==> config.mk <==
export PLATFORM = asap7
export DESIGN_NAME = sram_dff_param
export DESIGN_NICKNAME = d
export VERILOG_FILES = /design/src/rtl/sram_dff_param.sv
export SDC_FILE = /design/constraint.sdc
export NUM_CORES = 1
export LEC_CHECK = 0
export ABC_AREA = 1
export CELL_PAD_IN_SITES_DETAIL_PLACEMENT = 0
export CELL_PAD_IN_SITES_GLOBAL_PLACEMENT = 1
export CORE_MARGIN = 1
export CORE_UTILIZATION = 50
export CORNER = TC
export CTS_CLUSTER_SIZE = 28
export DETAILED_ROUTE_END_ITERATION = 12
export DONT_BUFFER_PORTS = 1
export GPL_TIMING_DRIVEN = 0
export PLACE_DENSITY_LB_ADDON = 0.12
export SLEW_MARGIN = 20
export SYNTH_ARGS = -nofsm -noshare
export SYNTH_HDL_FRONTEND = slang
export SYNTH_SLANG_ARGS = --single-unit
==> constraint.sdc <==
# times in ps, capacitances in fF
create_clock -name clk -period 516 [get_ports clk]
set_input_delay 51.6 -clock clk [delete_from_list [all_inputs] [get_ports clk]]
set_output_delay 51.6 -clock clk [all_outputs]
set_load 5 [all_outputs]
==> src/rtl/sram_dff_param.sv <==
// Parametrised flip-flop register file: one write port with byte enables, one registered
// read port with valid strobe, and a sequencer that fills every word with a constant.
module sram_dff_param #(
    parameter int                DATA_W  = 32,
    parameter int                DEPTH   = 8,
    parameter int                ADDR_W  = $clog2(DEPTH),
    parameter bit                RDW_NEW = 1'b1,
    parameter logic [DATA_W-1:0] FILL    = '0
) (
    input  logic                  clk,
    input  logic                  reset,
    input  logic                  we,
    input  logic [ADDR_W-1:0]     wadd,
    input  logic [DATA_W-1:0]     wd,
    input  logic [DATA_W/8-1:0]   be,
    input  logic                  re,
    input  logic [ADDR_W-1:0]     radd,
    output logic [DATA_W-1:0]     rd,
    output logic                  rvalid,
    input  logic                  clr,
    output logic                  busy,
    output logic                  done
);

    localparam int BYTES = DATA_W / 8;

    typedef enum logic {
        S_IDLE,
        S_FILL
    } state_t;

    state_t              state, next_state;
    logic [ADDR_W-1:0]   cnt, cnt_next;
    logic                busy_next, done_next;
    logic                busy_p1, done_p1;
    logic [DATA_W-1:0]   rd_p1;
    logic                vld_p1;
    logic [DATA_W-1:0]   mem [DEPTH];

    function automatic logic in_range(input logic [ADDR_W-1:0] a);
        return {{(32-ADDR_W){1'b0}}, a} < 32'(DEPTH);
    endfunction

    function automatic logic [DATA_W-1:0] merge(input logic [DATA_W-1:0] old_w,
                                                input logic [DATA_W-1:0] new_w,
                                                input logic [BYTES-1:0]  en);
        logic [DATA_W-1:0] res;
        res = old_w;
        for (int i = 0; i < BYTES; i++) begin
            if (en[i]) res[8*i +: 8] = new_w[8*i +: 8];
        end
        return res;
    endfunction

    always_comb begin
        next_state = state;
        cnt_next   = cnt;
        busy_next  = 1'b0;
        done_next  = 1'b0;
        case (state)
            S_IDLE: begin
                if (clr) begin
                    next_state = S_FILL;
                    cnt_next   = '0;
                    busy_next  = 1'b1;
                end
            end
            S_FILL: begin
                if (cnt == ADDR_W'(DEPTH - 1)) begin
                    next_state = S_IDLE;
                    cnt_next   = '0;
                    done_next  = 1'b1;
                end else begin
                    cnt_next  = cnt + 1'b1;
                    busy_next = 1'b1;
                end
            end
            default: next_state = S_IDLE;
        endcase
    end

    always_ff @(posedge clk) begin
        if (reset) begin
            state   <= S_IDLE;
            cnt     <= '0;
            busy_p1 <= 1'b0;
            done_p1 <= 1'b0;
        end else begin
            state   <= next_state;
            cnt     <= cnt_next;
            busy_p1 <= busy_next;
            done_p1 <= done_next;
        end
    end

    // Storage: the fill sequencer owns the array while it runs
    always_ff @(posedge clk) begin
        if (reset) begin
            for (int i = 0; i < DEPTH; i++) mem[i] <= '0;
        end else if (state == S_FILL) begin
            mem[cnt] <= FILL;
        end else if (we && in_range(wadd)) begin
            mem[wadd] <= merge(mem[wadd], wd, be);
        end
    end

    // Read stage p1: one-cycle latency, same-address bypass selectable
    always_ff @(posedge clk) begin
        if (reset) begin
            rd_p1  <= '0;
            vld_p1 <= 1'b0;
        end else if (state == S_FILL || !re) begin
            vld_p1 <= 1'b0;
        end else begin
            vld_p1 <= 1'b1;
            if (!in_range(radd))
                rd_p1 <= '0;
            else if (RDW_NEW && we && wadd == radd)
                rd_p1 <= merge(mem[radd], wd, be);
            else
                rd_p1 <= mem[radd];
        end
    end

    assign rd     = rd_p1;
    assign rvalid = vld_p1;
    assign busy   = busy_p1;
    assign done   = done_p1;

endmodule

### Word level (Yosys, flattened, before mapping)

Memories as Yosys holds them, arrays and structs flattened.
Cells that the tools add are included.

* bits in registers: 38
* bits in writable memories: 256
* output and inout bits: 35
* memories: 1

Memories
* mem: depth 8, width 32, rd ports 1, clocked after Yosys merged registers in 0, wr ports 8, RTL line 38 `logic [DATA_W-1:0] mem [DEPTH];`

* add/sub/neg operators: 1
* equal/unequal tests: 7
* muxes and demuxes: 44
* bitwise gates (word level): 1
* reduce and logical (&&, ||, !) cells: 10

Operators by type and width (count)
* 8-bit two-way mux: 20
* 32-bit two-way mux: 3
* 32-bit OR reduction: 2
* 4-bit inequality test (second input constant): 4
* 1-bit two-way mux: 14
* 3-bit two-way mux: 4
* 2-bit AND reduction: 4
* 3-bit case mux with 2 select lines: 1
* 4-bit two-way mux: 1
* 3-bit by 1-bit adder with 3-bit output (second input constant): 1
* 3-bit == test: 1
* 3-bit == test (second input constant): 1
* 2-bit inequality test (second input constant): 1
* 1-bit case mux with 2 select lines: 1
* 2-bit OR reduction: 1
* 1-bit logical AND: 1
* 1-bit zero test: 1
* 1-bit logical OR: 1
* 1-bit inverter: 1

### Logic depth before layout (Yosys ltp)

Gate-level depths: netlist (run 1).

* depth in word-level cells: 7
* gate-level depth with buffers: 11
* gate-level depth less buffers: 9

### Worst setup path before layout (run 1)

No wires, ideal clock.

* kind: input -> register
* start point: input port be[0]
* end point: memory mem[0][0]
* setup time: 21.4 ps
* data arrival time: 381.0 ps
* required time: 494.6 ps
* setup slack: 113.6 ps
* stages: 11
* cell sequence: BUFx6f > INVx2 > AOI211x1 > INVx2 > NAND2x1 > BUFx6f > OAI21x1 > NOR2x2 > NAND2x1 > OAI21x1 > OAI21x1

RTL lines
* start, declared: RTL line 15 `input logic [DATA_W/8-1:0] be,`
* end, declared: RTL line 38

==> results of run 1 <==
## state kept, by name (all words and copies together) (netlist names)
register / flops
cnt: 3
busy: 1
rvalid: 1
done: 1
rd: 32
mem: 256
## routing by layer
layer  GRT usage, %  up-vias
M1                -     5858
M2             34.5     9546
M3             27.6     1012
M4             3.28      108
M5             1.65        2
M6                0        2
M7                0        -
## layout make-up
type                            count  area, um^2
Fill cell                        2445         210
Multi-Input combinational cell   1102         131
Sequential cell                   294        85.7
Buffer                            160        13.4
Clock buffer                       30        7.52
Tap cell                          158        4.61
Timing Repair Buffer               58        4.23
Inverter                           75        3.40
Clock inverter                      2       0.146
## layout by cell type, fill, tap and decap left out, types with 3 or more instances in the layout
master / n
INVx2: 6
OA21x2: 68
AO21x1: 231
DFFHQNx1: 294
NAND2x1: 16
BUFx8: 3
BUFx2: 185
NOR3x2: 8
NAND3x1: 256
AND2x2: 60
BUFx3: 6
XNOR2x2: 3
BUFx6f: 15
BUFx16f: 16
AOI21x1: 26
OAI21x1: 358
BUFx10: 3
AND3x1: 16
OAI22x1: 13
INVx1: 68
AOI22x1: 19
INVx3: 3
NOR2x2: 4
BUFx4f: 19
NOR2x1: 17
## power groups by stage
stage / logic (mW) / registers (mW) / clock network [mW]
2_1_floorplan: 0.244 / 0.728 / 0
3_3_place_gp: 0.293 / 0.728 / 0
3_5_place_dp: 0.294 / 0.729 / 0
4_1_cts: 0.303 / 0.707 / 0.554
5_1_grt: 0.315 / 0.705 / 0.571
6_report: 0.306 / 0.705 / 0.551
## stage by stage
step                      instances  hold WS (ps)
after floorplan                1631          49.4
after global placement         1789          50.6
after detailed placement       1789          51.0
after CTS                      1869         0.125
after global routing           1879         0.377
final                          1879          2.91
## worst max-delay path by stage
stage / start / end / slack [ps] / cells after the start
final: busy / mem[2][29] / 39 / 11
after global routing: busy / mem[3][29] / 23 / 11
after CTS: busy / mem[3][31] / 50 / 11
after detailed placement: busy / mem[3][29] / 54 / 11
after global placement: busy / mem[0][4] / 56 / 11
after floorplan: be[0] / mem[0][0] / 114 / 11
## kinds of logic after synthesis
family,synth area share [%]
flip-flops,36.6
AND/OR/NAND/NOR,22.9
XOR/XNOR,0.206
buffers and inverters,7.17
AO/OA/AOI/OAI,33.0
## worst max-delay path: stages (launching register included)
cell,delay (ps)
DFFHQNx1,49
BUFx3,27
NAND2x1,27
AOI211x1,45
INVx2,22
NAND2x1,17
BUFx6f,26
OAI21x1,71
NOR2x2,36
NAND2x1,43
OAI21x1,53
OAI21x1,23
## repair_timing
action,4_1_cts,5_1_grt
setup buffers,0,0
hold endpoints to repair,36,10
hold buffers,48,10
setup endpoints to repair,0,0
==> impl_metrics.csv, run 1 <==
group,metric,value,unit
synthesis,syn-num-nets,1678,
finish,final_layout_size_suffix_gt1_share,23.3,%
min_path,worst_hold_startpoint,"wd[14]",
synthesis,synthesis.area,234,um^2
power_and_ir_drop,p_leak,213,nW
power_and_ir_drop,seq_power_share,45.1,%
placement,routabilityCongestion,0.618,
global_route,first_global_vias,14311,
worst_setup_path,startpoint_type,"register",
synthesis,yosysTopAreaCellShare,36.6,%
clock_network,clk-insertion-delay-late,91,ps
min_path,worst_min_path_class,"input port to register",
die,initial_core_util,50.8,%
route,vias,16528,
die,rows,79,
placement,post-place-ws,53.9,ps
sta,grt_setup_unrepaired,"no",
power_and_ir_drop,comb_power_share,19.6,%
synthesis,library_cell_with_the_highest_instance_count_after_synthesis,"OAI21x1",
power_and_ir_drop,pnr_total_power,1.56,mW
min_path,timing.hold.worst_path_depth,4,
clock_network,numCtsBuffers,18,
finish,antennaDiodeCount,0,
synthesis,yosys-top-cells-count,"358 x OAI21x1, 294 x DFFHQNx1, 256 x NAND3x1, 231 x AO21x1, 127 x BUFx2",
route,wl_m3,3.07,mm
sta,fmaxAchievable,2.10,GHz
outcome,run_status,"finished clean",
synthesis,synth-async-reset-ratio,0,%
die,die_height,23.6,um
worst_setup_path,crit-reg2reg-launch,"busy",
synthesis,yosysUniqueCellTypes,27,
power_and_ir_drop,power.internal,1.09,mW
clock_network,postCtsResizedCells,0,
route,wl_m2,2.64,mm
sta,timing.setup.tns,0,ps
finish,design_area,250,um^2
synthesis,ys_top_cells_by_area,"DFFHQNx1 37%, OAI21x1 18%, NAND3x1 18%, AO21x1 8.6%, BUFx2 4.0%",
route,drt-vias-per-instance,8.80,
clock_network,cts_num_sinks,294,
synthesis,synth_ff_type,"DFFHQNx1",
worst_setup_path,worst_reg_to_reg_setup_slack,39,ps
global_route,globalRoute.totalOverflow,0,
sta,setup_ws,39.3,ps
finish,area_delta_synth_final,7.05,%
worst_setup_path,setup.worst_path.class,"register to register",
power_and_ir_drop,power.share.switching,30.3,%
die,fp.dieArea,558,um^2
route,m4_wirelength,679,um
route,detailedRoute.firstIterationViolations,304,
finish,final_util,54.4,%
sta,finalCriticalPeriod,477,ps
clock_network,tritoncts,"built",
sta,maxSlewHeadroom,49.9,%
route,drt_wl_total,6.49,mm
power_and_ir_drop,power.density_cell_area,6240,nW/um^2
synthesis,synth_seq_cells,294,
die,area_of_the_core,461,um^2
worst_setup_path,r2r-end,"mem[2][29]",
power_and_ir_drop,power.ir.vdd_worst,4.59,mV
sta,timing.final.setup_violations,0,
clock_network,clock_tree.buffer_depth,3,
power_and_ir_drop,clkPwrFrac,35.3,%
route,detailedRoute.firstPassIterationCount,4,
worst_setup_path,rr_worst_depth,11,
synthesis,synthDominantAreaCellType,"DFFHQNx1",
placement,io_buffer_count,0,
die,fp.dieW,23.6,um
global_route,globalRouteTotalUtil,13.8,%
sta,worst-slew-pin-transition,160,ps
route,detail-route-antenna-nets,0,
clock_network,clk_pin_slew_worst_paths,16,ps
worst_setup_path,timing.critical_path.to_type,"register",
sta,min_period_over_period,92.4,%
synthesis,synth_cells,1631,
synthesis,avgSynthCellArea,0.143,um^2
global_route,grt_start_max_net_pins,23,
sta,clock-skew-final,9.65,ps
route,dr.max_layer_used,"M7",
route,drt-wirelength-per-cell,3.46,um
sta,final_hold_viol_count,0,
worst_setup_path,cp_data_required_time,586,ps
placement,dp.final_hpwl,4.78,mm
clock_network,clock_tree.root_cell,"BUFx8",
finish,finish.net_count,1756,
synthesis,synth_warnings,1,
placement,cell_area_placed,239,um^2
die,io_pins,82,
global_route,grt_first_pass_wirelength,9.30,mm
min_path,hold-path-endpoint,"rd[14]",
power_and_ir_drop,net_sw_power,473,uW
job,max_cap_viol_count,0,
route,detail_route.drc_violations,0,
sta,timing.final.max_slew_violations,0,
synthesis,yosysSeqAreaShare,36.6,%
worst_setup_path,worst-endpoint-arrival,546,ps
clock_network,cts_htree_levels,1,
worst_setup_path,critPathMaxFanout,10,
Power figures use the tool's default switching activity.
==> inputs of run 2 (changes only) <==
--- a/config.mk
+++ b/config.mk
@@ -5,7 +5,6 @@
 export SDC_FILE = /design/constraint.sdc
 export NUM_CORES = 1
 export LEC_CHECK = 0
-export ABC_AREA = 1
 export CELL_PAD_IN_SITES_DETAIL_PLACEMENT = 0
 export CELL_PAD_IN_SITES_GLOBAL_PLACEMENT = 1
 export CORE_MARGIN = 1
@@ -14,6 +13,7 @@
 export CTS_CLUSTER_SIZE = 28
 export DETAILED_ROUTE_END_ITERATION = 12
 export DONT_BUFFER_PORTS = 1
+export GPL_ROUTABILITY_DRIVEN = 0
 export GPL_TIMING_DRIVEN = 0
 export PLACE_DENSITY_LB_ADDON = 0.12
 export SLEW_MARGIN = 20
==> run 2 against run 1 <==
Effect of this change: synthesized cell count is 15% higher; clock power shrank 2%; wire length is 12% higher; clock skew is 2.6 ps higher; largest power group unchanged; highest routed layer is now M5.
==> impl_metrics.csv, run 2 <==
group,metric,value,unit
worst_setup_path,worst-endpoint-arrival,441,ps
worst_setup_path,rr_worst_depth,7,
synthesis,synth_cells,1872,
min_path,worst_min_path_class,"input port to register",
global_route,grt_first_pass_wirelength,10.3,mm
placement,io_buffer_count,0,
synthesis,synth_ff_type,"DFFHQNx1",
worst_setup_path,critical_path.cell_chain,"AND2x2 -> AND3x1 -> BUFx3 -> BUFx2 -> BUFx2 -> AND4x1 -> AO21x1",
clock_network,clk-insertion-delay-late,95,ps
global_route,globalRoute.totalOverflow,0,
worst_setup_path,most_common_cell_on_crit_path,"BUFx2",
route,vias,18535,
route,drt-vias-per-instance,8.84,
worst_setup_path,critPathMaxFanout,10,
job,max_cap_viol_count,0,
sta,finalCriticalPeriod,369,ps
die,die_height,23.5,um
worst_setup_path,buffer_and_inverter_count_on_the_worst_path,3,
route,detailedRoute.firstIterationViolations,604,
worst_setup_path,crit-reg2reg-launch,"busy",
worst_setup_path,timing.critical_path.to_type,"register",
finish,finish.net_count,1974,
worst_setup_path,critical-path-slowest-cell,"DFFHQNx1",
sta,min_period_over_period,71.5,%
power_and_ir_drop,power.density_cell_area,6100,nW/um^2
finish,final_layout_size_suffix_gt1_share,29.3,%
global_route,globalRouteTotalUtil,15.2,%
finish,final_util,53.7,%
sta,grt_setup_unrepaired,"no",
synthesis,synthDominantAreaCellType,"DFFHQNx1",
clock_network,clock_tree.buffer_depth,3,
synthesis,synthesis.area,231,um^2
synthesis,yosysTopAreaCellShare,37.1,%
clock_network,tritoncts,"built",
route,drt-wirelength-per-cell,3.46,um
synthesis,synth_warnings,1,
min_path,worst_hold_startpoint,"be[3]",
placement,post-place-ws,160,ps
placement,dp.final_hpwl,5.32,mm
finish,mostFrequentLayoutCells,"294 x DFFHQNx1, 237 x NAND2x1, 231 x AO21x1",
die,rows,79,
finish,largest_reg_flops,256,
die,fp.dieArea,552,um^2
finish,largest_register,"mem",
synthesis,yosysUniqueCellTypes,28,
die,io_pins,82,
die,initial_core_util,50.5,%
min_path,hold-path-endpoint,"rd[30]",
finish,antennaDiodeCount,0,
worst_setup_path,worst_reg_to_reg_setup_slack,147,ps
clock_network,cts_num_sinks,294,
route,drt_wl_total,7.25,mm
die,area_of_the_core,457,um^2
route,detailedRoute.firstPassIterationCount,5,
power_and_ir_drop,pnr_total_power,1.50,mW
global_route,grt_start_max_net_pins,24,
worst_setup_path,cp_data_required_time,588,ps
min_path,timing.hold.worst_path_depth,2,
finish,filler_cell_count,2548,
synthesis,synth-async-reset-ratio,0,%
sta,timing.final.max_slew_violations,0,
sta,timing.final.setup_violations,0,
worst_setup_path,critPathTopFamily,"buffers and inverters",
clock_network,clock_tree.root_cell,"BUFx8",
outcome,run_status,"finished clean",
power_and_ir_drop,p_leak,222,nW
finish,area_delta_synth_final,6.30,%
sta,worst-slew-pin-transition,85.0,ps
synthesis,avgSynthCellArea,0.123,um^2
finish,layout.cells.most_common,"DFFHQNx1",
synthesis,library_cell_with_the_highest_instance_count_after_synthesis,"DFFHQNx1",
synthesis,synth_seq_cells,294,
synthesis,yosysSeqAreaShare,37.1,%
sta,timing.setup.tns,0,ps
sta,maxSlewHeadroom,73.4,%
worst_setup_path,max_stage_delay,76,ps
power_and_ir_drop,power.ir.vdd_worst,3.86,mV
route,detail_route.drc_violations,0,
sta,setup_ws,147,ps
synthesis,yosys-top-cells-count,"294 x DFFHQNx1, 237 x NAND2x1, 231 x AO21x1, 206 x NOR2x1, 163 x BUFx2",
global_route,first_global_vias,16030,
worst_setup_path,r2r-end,"mem[4][30]",
worst_setup_path,startpoint_type,"register",
route,detail-route-antenna-nets,0,
clock_network,numCtsBuffers,18,
sta,fmaxAchievable,2.71,GHz
worst_setup_path,setup.worst_path.class,"register to register",
die,fp.dieW,23.5,um
sta,final_hold_viol_count,0,
clock_network,clk_pin_slew_worst_paths,18,ps
synthesis,ys_top_cells_by_area,"DFFHQNx1 37%, NAND2x1 9.0%, AO21x1 8.7%, NOR2x1 7.8%, AND4x1 5.7%",
clock_network,postCtsResizedCells,0,
synthesis,syn-num-nets,1919,
sta,clock-skew-final,12.3,ps
clock_network,cts_htree_levels,1,
## run 2: cell types whose count changed after synthesis, sizes merged, moves of 103 or more
cell / previous run / this run
AND4: 1 / 130
NAND2: 16 / 237
NAND3: 256 / 1
NOR2: 21 / 206
OA211: 1 / 104
OAI21: 358 / 1
## run 2: per-stage QoR
step,std cells,hold slack (ps),area (um^2)
global placement,2030,66.1,236
detailed placement,2030,66.9,236
global route,2097,2.65,246
finish,2097,5.36,246
floorplan,1872,64.8,231
CTS,2097,1.64,246
## run 2: worst reg2reg max path, delay by kind of cell (launching register included)
kind	cells	stage delay, ps
AOI/OAI and AO/OA	1	17
DFF	1	76
and+or+nand+nor	3	121
buffers and inverters	3	136
## run 2: worst max path at each step
stage                     slack, ps          to  start  cells after the start
final                           147  mem[4][30]   busy                      7
after global routing            146  mem[4][26]   busy                      7
after CTS                       158  mem[4][30]   busy                      7
after detailed placement        160  mem[4][26]     we                      8
after global placement          158  mem[4][26]     we                      8
after floorplan                 215   mem[1][0]     we                      8
## run 2: cell families (layout without fill, tap and decap cells)
kind of cell / after synthesis / after routing / synth area share (%)
and+or+nand+nor: 670 / 670 / 26.4
AOI/OAI and AO/OA: 618 / 618 / 28.5
DFF: 294 / 294 / 37.1
buffers and inverters: 286 / 353 / 7.69
xor gates and xnor gates: 4 / 4 / 0.278
## run 2: area by class of cell
class                   count  area, um^2  area share, %
inverters                 113        4.96           2.02
multi-input cells        1292         128           51.9
flip-flops and latches    294        85.7           34.9
repair buffers             35        2.55           1.04
clock inverters             3       0.248          0.101
clock buffers              29        7.14           2.91
well taps                 158        4.61           1.88
plain buffers             173        12.8           5.22
## run 2: metal layers
| metal | track usage (%) | routed length (um) | vias up |
|---|---|---|---|
| M7 | 0 | 0 | - |
| M6 | 0 | 0 | 0 |
| M5 | 2.02 | 158 | 0 |
| M4 | 5.12 | 1020 | 154 |
| M3 | 30.2 | 3400 | 1506 |
| M2 | 36.6 | 2670 | 10129 |
| M1 | - | - | 6746 |
## run 2: timing repair
item | in CTS | in global routing
setup buffers | 0 | 0
endpoints found under the hold margin | 292 | 0
hold buffers | 35 | 0
## run 2: power breakdown
group	leakage, nW	internal (mW)	switching [mW]
sequential	64.7	0.703	0.0154
combinational	146	0.0850	0.154
clock	11.2	0.289	0.251
total	222	1.08	0.421
